**config.mk**
```make
export PLATFORM = asap7
export DESIGN_NAME = single_cycle_arbiter
export DESIGN_NICKNAME = d
export VERILOG_FILES = /design/src/rtl/single_cycle_arbiter.sv
export SDC_FILE = /design/constraint.sdc
export NUM_CORES = 1
export LEC_CHECK = 0
export BUFFER_PORTS_ARGS = -buffer_cell BUFx2_ASAP7_75t_R
export CORE_MARGIN = 1
export CORE_UTILIZATION = 46
export CORNER = TC
export CTS_BUF_LIST = BUFx8_ASAP7_75t_R BUFx16f_ASAP7_75t_R
export CTS_CLUSTER_SIZE = 8
export DETAILED_ROUTE_END_ITERATION = 10
export PLACE_DENSITY = 0.81
export SYNTH_ARGS = -nofsm -noshare
export SYNTH_HDL_FRONTEND = slang
export SYNTH_SLANG_ARGS = --single-unit
```
**constraint.sdc**
```tcl
# times in ps, capacitances in fF
create_clock -name clk -period 470 [get_ports clk]
set_input_delay 141 -clock clk [delete_from_list [all_inputs] [get_ports clk]]
set_output_delay 141 -clock clk [all_outputs]
set_load 1 [all_outputs]
```
**src/rtl/single_cycle_arbiter.sv**
```systemverilog
// -----------------------------------------------------------------------------
// single_cycle_arbiter
//
// N-way fixed-priority arbiter with zero arbitration latency. The lowest-indexed
// active requester wins. The grant, its valid flag and its binary index are all
// combinational from req_i. A single register records the previous cycle's
// grant for debug and pipeline use.
//
// Parameters:
//   N            number of requesters (N >= 1)
//   IW           derived index width, max(1, clog2(N))
//
// Ports:
//   clk          rising-edge clock for the last-grant register
//   reset        asynchronous active-low reset; clears last_gnt_o only
//   req_i        [N]  request vector, bit i = requester i wants the resource
//   gnt_o        [N]  one-hot-or-zero grant, combinational
//   gnt_valid_o        high when any requester is granted (|req_i)
//   gnt_idx_o    [IW] binary index of the granted bit, 0 when no grant
//   last_gnt_o   [N]  gnt_o captured at the previous rising clk edge
//
// Optional build macro:
//   SINGLE_CYCLE_ARBITER_CHECK_EN  compiles concurrent assertions on the
//                                  grant invariants; no functional effect.
// -----------------------------------------------------------------------------
module single_cycle_arbiter #(
  parameter  int N  = 32,
  localparam int IW = (N > 1) ? $clog2(N) : 1
) (
  input  logic          clk,
  input  logic          reset,
  input  logic [N-1:0]  req_i,
  output logic [N-1:0]  gnt_o,
  output logic          gnt_valid_o,
  output logic [IW-1:0] gnt_idx_o,
  output logic [N-1:0]  last_gnt_o
);

  logic [N-1:0]  w_gnt;
  logic [IW-1:0] w_idx;
  logic          w_found;
  logic [N-1:0]  r_last_gnt;

  // Priority scan from bit 0 upward: the first set request wins and masks
  // every higher index. Reset deliberately plays no part here.
  always_comb begin
    // NOTE: every variable gets a default before the loop so that no path
    // leaves it unassigned, which would otherwise infer a latch.
    w_gnt   = '0;
    w_idx   = '0;
    w_found = 1'b0;
    for (int i = 0; i < N; i++) begin
      if (req_i[i] && !w_found) begin
        w_gnt[i] = 1'b1;
        w_idx    = IW'(i);
        w_found  = 1'b1;
      end
    end
  end

  // Previous-cycle grant. Cleared asynchronously and held clear while reset
  // is low; otherwise follows gnt_o one edge behind.
  always_ff @(posedge clk or negedge reset) begin
    // NOTE: sequential state uses non-blocking assignments so every register
    // samples its inputs from before the edge, independent of block order.
    if (!reset) begin
      r_last_gnt <= '0;
    end else begin
      r_last_gnt <= w_gnt;
    end
  end

  assign gnt_o       = w_gnt;
  assign gnt_valid_o = |req_i;
  assign gnt_idx_o   = w_idx;
  assign last_gnt_o  = r_last_gnt;

`ifdef SINGLE_CYCLE_ARBITER_CHECK_EN
  a_gnt_onehot0: assert property (@(posedge clk) disable iff (!reset)
    $onehot0(gnt_o))
    else $error("single_cycle_arbiter: gnt_o not onehot0 at %0t", $time);

  a_gnt_subset_req: assert property (@(posedge clk) disable iff (!reset)
    (gnt_o & ~req_i) == '0)
    else $error("single_cycle_arbiter: grant without request at %0t", $time);

  a_valid_matches_req: assert property (@(posedge clk) disable iff (!reset)
    gnt_valid_o == |req_i)
    else $error("single_cycle_arbiter: gnt_valid_o != |req_i at %0t", $time);

  a_idx_matches_gnt: assert property (@(posedge clk) disable iff (!reset)
    gnt_valid_o |-> (gnt_o == (N'(1) << gnt_idx_o)))
    else $error("single_cycle_arbiter: gnt_idx_o disagrees with gnt_o at %0t", $time);

  a_last_is_past_gnt: assert property (@(posedge clk) disable iff (!reset)
    1'b1 |=> (last_gnt_o == $past(gnt_o)))
    else $error("single_cycle_arbiter: last_gnt_o != past gnt_o at %0t", $time);
`endif

endmodule

```
==> results of run 1 <==
## kinds of logic (layout without fill, tap and decap cells)
| group | after synthesis | count (layout) |
|---|---|---|
| compound gates | 21 | 21 |
| flops | 32 | 32 |
| buf+inv | 56 | 208 |
| simple gates | 78 | 78 |
| other cells | 1 | 32 |
## area by class of cell
class | instances | area share
Multi-Input combinational cell | 99 | 0.250
Timing Repair Buffer | 147 | 0.302
Tie cell | 32 | 0.0340
Clock buffer | 5 | 0.0213
Inverter | 54 | 0.0574
Clock inverter | 2 | 0.00248
Tap cell | 52 | 0.0369
Sequential cell | 32 | 0.295
## through the flow
step / util / power (mW) / area, um^2 / std cells / setup slack (ps)
after floorplan: - / 0.0565 / 26.1 / 219 / 5.42
after global placement: 0.746 / 0.0735 / 38.2 / 408 / -37.6
after detailed placement: 0.746 / 0.0738 / 38.2 / 408 / -40.2
after CTS: 0.791 / 0.140 / 40.5 / 419 / -29.1
after global routing: 0.803 / 0.144 / 41.1 / 423 / -34.3
final: 0.803 / 0.139 / 41.1 / 423 / -29.7
## power by group through the flow
| stage | Sequential (mW) | Clock [mW] | Combinational [mW] |
|---|---|---|---|
| after CTS | 0.0456 | 0.0650 | 0.0290 |
| after floorplan | 0.0466 | 0 | 0.00995 |
| after global placement | 0.0466 | 0 | 0.0269 |
| final | 0.0455 | 0.0643 | 0.0293 |
| after detailed placement | 0.0466 | 0 | 0.0272 |
| after global routing | 0.0455 | 0.0673 | 0.0308 |
## what timing repair did
| action | in CTS | in global routing |
|---|---|---|
| hold endpoints to repair | 0 | 0 |
| gates resized for setup | 34 | 7 |
| setup endpoints to repair | 20 | 19 |
| setup buffers | 4 | 4 |
| pin swaps | 14 | 14 |
## worst max-delay path, cell delays in order
cell and delay [ps]:
BUFx6f 13, OR4x2 50, OR4x2 64, NOR2x2 23, AND3x4 31, OR4x2 18
BUFx3 16
## routing by layer
layer  global-route usage  up-vias
M3                  0.191      170
M5                 0.0421        0
M7                      0        -
M6                      0        0
M4                 0.0464       53
M1                      -      936
M2                  0.177     1175
## final timing paths
kind	end	slack (ps)	depth (start not counted)
worst max-delay path	gnt_idx_o[0]	-30	7
worst min-delay path	last_gnt_o[0]	113	2
max in group asynchronous	last_gnt_o[30]	326	1
min in group asynchronous	last_gnt_o[2]	116	1
## cell usage in the layout (no fill, tap or decap)
cell type,n
BUFx6f,6
OR4x2,5
AND4x1,3
TIEHIx1,32
OR2x2,5
AO32x1,3
BUFx2,81
OR3x1,5
NOR2x2,4
AND3x1,15
AND5x2,2
NAND2x1,1
OA21x2,5
AO221x1,1
AO21x1,6
INVx1,55
AND2x4,1
BUFx8,5
OA211x2,4
INVx2,1
DFFASRHQNx1,32
NOR2x1,15
AO22x2,1
BUFx3,56
AND2x2,9
BUFx12f,2
OR4x1,10
AND3x4,1
BUFx4f,2
OR2x4,2
OAI21x1,1
==> flow_summary.json, run 1 <==
{
  "crit_required_ps": 329,
  "cts.sinks": 32,
  "tns_ps": -300,
  "rsz0062_at_grt": "true",
  "critPathKind": "in2out",
  "root_buffer": "BUFx8",
  "fp.dieW_um": 9.33,
  "grt_start_max_net_pins": 33,
  "ctsLongestPathBuffers": 2,
  "finalWirelength_um": 656,
  "regArea_um2": 12.1,
  "via_count": 2334,
  "worstMarginPinSlew_ps": 136,
  "ys_seq_area_frac": 0.491,
  "synth_top_cell_by_area": "DFFASRHQNx1",
  "gr-total-overflow": 0,
  "final_max_slew_viol_count": 0,
  "setup_viol": 18,
  "crit_start": "req_i[8]",
  "grt_pass1_wl_um": 1040,
  "fin_crit_ps": 500,
  "wl_m4_um": 91,
  "max_freq_ghz": 2.00,
  "cts.reportedPaths.clkPinSlew_ps": 14,
  "internal-power_uw": 97.4,
  "layout_setup_ws_ps": -29.7,
  "yosysMostFrequentCell": "INVx1",
  "ys_ff_latch": 32,
  "start_util": 0.483,
  "io_pins": 104,
  "end_kind": "output pin",
  "hold_ws_ps": 113,
  "multi_input_area_um2": 10.3,
  "fin_nets": 405,
  "hp-class": "in2reg",
  "worstPathArrival_ps": 359,
  "p_sw_uw": 41.7,
  "violations": "setup timing",
  "synth-async-reset-ratio": 1.00,
  "synth-adder-area-share": 0,
  "slew_headroom": 0.574,
  "dp_hpwl_um": 550,
  "drt-m2-wl_um": 201,
  "fill_cells": 277,
  "p_sw_frac": 0.300,
  "layout-drive-gt1-share": 0.518,
  "routed_via_density": 5.52,
  "synth-simple-area-share": 0.315,
  "cts_made_buffers": 5,
  "status": "finished with violations",
  "largest_reg_flops": 32,
  "core_area_um2": 51.2,
  "ant_nets": 0,
  "final.period_utilization": 1.06,
  "synthTopCellsByCount": "INVx1 (54), DFFASRHQNx1 (32), NOR2x1 (18)",
  "p_comb_frac": 0.210,
  "power.density_mw_per_mm2": 3380,
  "syn_area_um2": 24.7,
  "wl_m3_um": 317,
  "p_leak_nw": 37.9,
  "cts_tree": "built",
  "clkPwrFrac": 0.462,
  "synth_compound_area_frac": 0.0908,
  "grt.total_usage": 0.0931,
  "synth_comb_area_leader": "simple AND/OR/NAND/NOR gates",
  "synth_xor_area_frac": 0,
  "avgRoutedWirePerCell_um": 1.55,
  "routabilityCongestion": 0.521,
  "seqPwrFrac": 0.327,
  "hold_violations": 0,
  "grt_pass1_vias": 2298,
  "synthCells": 188,
  "diodes": 0,
  "drc": 0,
  "drtIter0Drc": 37,
  "critPathMaxFanout": 5,
  "synth_warnings": 1,
  "synthFlopType": "DFFASRHQNx1",
  "rows": 26,
  "cp-start-kind": "input port",
  "area_delta_synth_final_pct": 66.3,
  "die-area_um2": 87.1,
  "synth.avg_cell_area_um2": 0.132,
  "synthDistinctLibCells": 24,
  "drv_cap": 0,
  "peakVddDrop_v": 0.00116,
  "worstHoldStart": "req_i[0]",
  "drt_first_pass_iters": 2,
  "synthTopCellsByArea": "DFFASRHQNx1 (49%), INVx1 (9.6%), NOR2x1 (6.4%)",
  "cts_max_level": 2,
  "synth_top_cell_area_share": 0.491,
  "die_y_um": 9.33,
  "top_layer": "M5",
  "portBuffers": 103,
  "postCtsHoldBufs": 0
}
No activity file was read; power rests on OpenSTA's default activity.
==> inputs of run 2 (changes only) <==
--- a/config.mk
+++ b/config.mk
@@ -7,12 +7,12 @@
 export LEC_CHECK = 0
 export BUFFER_PORTS_ARGS = -buffer_cell BUFx2_ASAP7_75t_R
 export CORE_MARGIN = 1
-export CORE_UTILIZATION = 46
+export CORE_UTILIZATION = 42
 export CORNER = TC
 export CTS_BUF_LIST = BUFx8_ASAP7_75t_R BUFx16f_ASAP7_75t_R
 export CTS_CLUSTER_SIZE = 8
 export DETAILED_ROUTE_END_ITERATION = 10
-export PLACE_DENSITY = 0.81
+export PLACE_DENSITY = 0.78
 export SYNTH_ARGS = -nofsm -noshare
 export SYNTH_HDL_FRONTEND = slang
 export SYNTH_SLANG_ARGS = --single-unit
==> constraint.sdc (replaced) <==
# times in ps, capacitances in fF
create_clock -name clk -period 430 [get_ports clk]
set_input_delay 129 -clock clk [delete_from_list [all_inputs] [get_ports clk]]
set_output_delay 129 -clock clk [all_outputs]
set_load 1 [all_outputs]
==> run 2 against run 1 <==
The flow still finishes with violations (setup timing); cell count up 2.1%; sequential share of layout area shrank 0.94 points; die area increased by 7.5%; first-iteration DRC count fell by 57%; routed wire length is 0.30% higher; via count fell by 0.56%; power grew 20%; critical endpoint unchanged; sequential cell count unchanged; highest routed layer unchanged; largest cell class unchanged; worst hold slack worse by 11 ps; sequential power grew 9.5%.
==> flow_summary.json, run 2 (synthesis gave the netlist of run 1 again) <==
{
  "ant_nets": 0,
  "cts_tree": "built",
  "gr-total-overflow": 0,
  "status": "finished with violations",
  "final_max_slew_viol_count": 0,
  "start_util": 0.430,
  "utilization": 0.738,
  "drc": 0,
  "p_leak_nw": 40.4,
  "setup_viol": 25,
  "drtIter0Drc": 16,
  "portBuffers": 103,
  "cts.reportedPaths.clkPinSlew_ps": 13,
  "drv_cap": 0,
  "rsz0062_at_grt": "true",
  "critPathKind": "in2out",
  "fin_area_um2": 42.5,
  "cts.sinks": 32,
  "final_common_cell": "BUFx2",
  "report.power.total_uw": 168,
  "core_area_um2": 57.6,
  "layout-drive-gt1-share": 0.535,
  "drt_first_pass_iters": 3,
  "via_count": 2321,
  "fin_crit_ps": 473,
  "max_freq_ghz": 2.12,
  "routabilityCongestion": 0.517,
  "area_delta_synth_final_pct": 71.8,
  "power.density_mw_per_mm2": 3950,
  "worstMarginPinSlew_ps": 141,
  "hold_violations": 0,
  "end_kind": "output pin",
  "cts_made_buffers": 5,
  "slew_headroom": 0.560,
  "worstPathArrival_ps": 344,
  "drt-m2-wl_um": 205,
  "routed_via_density": 5.37,
  "final.period_utilization": 1.10,
  "avgRoutedWirePerCell_um": 1.52,
  "grt_start_max_net_pins": 33,
  "dp_hpwl_um": 548,
  "finalWirelength_um": 658,
  "diodes": 0,
  "root_buffer": "BUFx8",
  "peakVddDrop_v": 0.00242,
  "die-area_um2": 93.6,
  "crit_required_ps": 301,
  "fp.dieW_um": 9.67,
  "wl_m3_um": 327,
  "cp-start-kind": "input port",
  "ctsLongestPathBuffers": 2,
  "grt.total_usage": 0.0884,
  "largest_reg_flops": 32,
  "critPathMaxFanout": 5,
  "postCtsHoldBufs": 0,
  "dpl_cell_area_um2": 38.7,
  "grt_pass1_vias": 2278,
  "io_pins": 104,
  "hp-class": "in2reg",
  "rows": 28,
  "fin_nets": 410,
  "final_cell_mix": "BUFx2 (73), BUFx3 (67), INVx1 (54), DFFASRHQNx1 (32), TIEHIx1 (32)",
  "cts_max_level": 2,
  "violations": "setup timing",
  "wl_m4_um": 74,
  "grt_pass1_wl_um": 1020,
  "layout_setup_ws_ps": -42.8,
  "die_y_um": 9.67,
  "fill_cells": 288
}
-- run 2: changes by cell type in the layout (fill, tap and decap cells not counted), moves of 2 or more --
| cell | before | now |
|---|---|---|
| AND2x2 | 9 | 7 |
| AND2x4 | 1 | 3 |
| BUFx2 | 81 | 73 |
| BUFx3 | 56 | 67 |
| BUFx6f | 6 | 9 |
| BUFx8 | 5 | 7 |
| NOR2x1 | 15 | 12 |
| NOR2x2 | 4 | 7 |
-- run 2: timing repair --
action,in CTS,in global routing
endpoints found under the setup margin,30,27
pin swaps,25,14
hold endpoints to repair,0,0
setup buffers,8,3
gates resized for setup,49,6
-- run 2: final cells by class --
| type | instances | area [um^2] | area share |
|---|---|---|---|
| clock buffer | 7 | 1.22 | 0.0288 |
| multi-input combinational | 99 | 10.6 | 0.249 |
| inverter | 54 | 2.36 | 0.0556 |
| timing repair buffer | 152 | 13.1 | 0.309 |
| tap | 56 | 1.63 | 0.0384 |
| tie | 32 | 1.40 | 0.0330 |
| sequential | 32 | 12.1 | 0.286 |
-- run 2: worst max-delay path, stage by stage --
cell and delay [ps]:
BUFx3 15, OR4x2 48, OR4x2 62, NOR2x2 22, AND3x4 31, OR4x2 17
BUFx3 16
-- run 2: worst paths after layout --
check	slack, ps	from	cells after the start	to
min in group asynchronous	106	reset	1	last_gnt_o[10]
max in group asynchronous	295	reset	1	last_gnt_o[26]
max	-43	req_i[9]	7	gnt_idx_o[0]
min	102	req_i[1]	2	last_gnt_o[1]
-- run 2: routing by layer --
| metal | GRT usage | share of wire |
|---|---|---|
| M2 | 0.168 | 0.31 |
| M3 | 0.185 | 0.50 |
| M4 | 0.0392 | 0.11 |
| M5 | 0.0404 | 0.078 |
| M6 | 0 | 0 |
| M7 | 0 | 0 |
-- run 2: per-stage QoR --
stage	TNS [ps]	worst slack, ps	hold slack (ps)	std cells
after CTS	-646	-45.3	101	430
after floorplan	-16.5	-9.21	108	219
after global routing	-704	-47.9	101	432
final	-587	-42.8	102	432
after detailed placement	-772	-50.1	155	415
after global placement	-728	-47.9	155	415
-- run 2: power breakdown --
group / leakage [nW] / internal [mW] / switching, mW
sequential: 4.56 / 0.0496 / 0.000166
combinational: 34.1 / 0.0172 / 0.0161
clock: 1.67 / 0.0549 / 0.0295
==> inputs of run 3 (changes only) <==
--- a/config.mk
+++ b/config.mk
@@ -9,10 +9,10 @@
 export CORE_MARGIN = 1
 export CORE_UTILIZATION = 42
 export CORNER = TC
-export CTS_BUF_LIST = BUFx8_ASAP7_75t_R BUFx16f_ASAP7_75t_R
 export CTS_CLUSTER_SIZE = 8
 export DETAILED_ROUTE_END_ITERATION = 10
 export PLACE_DENSITY = 0.78
+export SKIP_LAST_GASP = 1
 export SYNTH_ARGS = -nofsm -noshare
 export SYNTH_HDL_FRONTEND = slang
 export SYNTH_SLANG_ARGS = --single-unit
==> run 3 against run 2 <==
The run still ends with setup timing unresolved; sequential cell count did not move; setup slack worse by 0.21 ps; global-route usage about the same; critical path depth unchanged; via count grew 1.6%; critical endpoint unchanged; highest routed layer unchanged.
==> flow_summary.json, run 3 (synthesis gave the netlist of run 1 again) <==
{
  "multi_input_area_um2": 10.5,
  "hp-class": "in2reg",
  "fill_cells": 305,
  "fin_crit_ps": 473,
  "p_leak_nw": 38.5,
  "tns_ps": -604,
  "hold_depth": 2,
  "peakVddDrop_v": 0.00130,
  "drc": 0,
  "slew_headroom": 0.564,
  "fp.dieW_um": 9.67,
  "grt_pass1_vias": 2266,
  "routed_via_density": 5.47,
  "worstHoldStart": "req_i[1]",
  "ant_nets": 0,
  "setup_viol": 26,
  "end_kind": "output pin",
  "dp_hpwl_um": 548,
  "routabilityCongestion": 0.517,
  "critical_path.top_delay_family": "simple AND/OR/NAND/NOR gates",
  "area_delta_synth_final_pct": 68.4,
  "grt_start_max_net_pins": 33,
  "grt.total_usage": 0.0880,
  "largest_reg_flops": 32,
  "finalWirelength_um": 662,
  "gr-total-overflow": 0,
  "worstPathArrival_ps": 344,
  "io_pins": 104,
  "avgRoutedWirePerCell_um": 1.54,
  "cts_made_buffers": 5,
  "worstMarginPinSlew_ps": 140,
  "hold_violations": 0,
  "start_util": 0.430,
  "dp_slack_ps": -50.1,
  "final_cell_mix": "BUFx2 (84), BUFx3 (61), INVx1 (54), DFFASRHQNx1 (32), TIEHIx1 (32)",
  "regArea_um2": 12.1,
  "status": "finished with violations",
  "root_buffer": "BUFx2",
  "final_max_slew_viol_count": 0,
  "final.period_utilization": 1.10,
  "via_count": 2359,
  "holdPathEnd": "last_gnt_o[1]",
  "core_area_um2": 57.6,
  "cts.reportedPaths.clkPinSlew_ps": 29,
  "diodes": 0,
  "drt_first_pass_iters": 4,
  "critPathMaxFanout": 5,
  "layout-drive-gt1-share": 0.531,
  "rows": 28,
  "cts.sinks": 32,
  "max_freq_ghz": 2.11,
  "final_common_cell": "BUFx2",
  "ctsLongestPathBuffers": 2,
  "grt_pass1_wl_um": 1010,
  "critPathBufInv": 2,
  "drtIter0Drc": 10,
  "layout_setup_ws_ps": -43.0,
  "wl_m4_um": 81,
  "cpMostUsedCell": "OR4x2",
  "die_y_um": 9.67,
  "cts_tree": "built",
  "fin_nets": 409,
  "violations": "setup timing",
  "cp_slowest_stage_delay_ps": 63,
  "hold_ws_ps": 93.3,
  "portBuffers": 103,
  "die-area_um2": 93.6,
  "cp-start-kind": "input port",
  "drv_cap": 0,
  "cts_max_level": 2,
  "critPathKind": "in2out",
  "worstPathCellList": "BUFx12f -> OR4x2 -> OR4x2 -> NOR2x2 -> AND3x4 -> OR4x2 -> BUFx3",
  "rsz0062_at_grt": "true",
  "critical_path.slowest_cell": "OR4x2",
  "crit_required_ps": 301,
  "wl_m3_um": 323,
  "drt-m2-wl_um": 201,
  "power.density_mw_per_mm2": 3320
}
-- run 3: what timing repair did --
item / in CTS / in global routing
setup buffers: 8 / 2
cloned: 0 / 0
hold buffers: 0 / 0
pin swaps: 25 / 12
gates resized for setup: 35 / 12
setup endpoints to repair: 30 / 28
-- run 3: area by class of cell --
cell class / count / share of cell area
Tap cell: 56 / 0.0392
Inverter: 54 / 0.0567
Timing Repair Buffer: 151 / 0.309
Multi-Input combinational cell: 99 / 0.253
Sequential cell: 32 / 0.291
Clock buffer: 7 / 0.0172
Tie cell: 32 / 0.0336
-- run 3: layer usage --
| metal | GRT usage | share of wire |
|---|---|---|
| M7 | 0 | 0 |
| M2 | 0.167 | 0.30 |
| M3 | 0.182 | 0.49 |
| M4 | 0.0365 | 0.12 |
| M6 | 0 | 0 |
| M5 | 0.0456 | 0.085 |
-- run 3: worst max-delay path by stage --
stage | startpoint | endpoint | slack [ps] | cells after the start
3_3_place_gp | req_i[1] | gnt_idx_o[0] | -48 | 7
4_1_cts | req_i[8] | gnt_idx_o[0] | -47 | 7
5_1_grt | req_i[1] | gnt_idx_o[0] | -47 | 7
6_report | req_i[1] | gnt_idx_o[0] | -43 | 7
2_1_floorplan | req_i[0] | gnt_idx_o[0] | -9 | 5
3_5_place_dp | req_i[1] | gnt_idx_o[0] | -50 | 7
-- run 3: through the flow --
| stage | util | cells | power [mW] | cell area, um^2 |
|---|---|---|---|---|
| CTS | 0.715 | 430 | 0.138 | 41.2 |
| global placement | 0.672 | 415 | 0.0811 | 38.7 |
| detailed placement | 0.672 | 415 | 0.0814 | 38.7 |
| floorplan | - | 219 | 0.0618 | 26.2 |
| finish | 0.723 | 431 | 0.138 | 41.6 |
| global route | 0.723 | 431 | 0.143 | 41.6 |
-- run 3: power by group --
part,internal (mW),total (mW),switching [mW]
Clock,0.0274,0.0556,0.0283
Sequential,0.0490,0.0492,0.000167
Combinational,0.0172,0.0333,0.0160
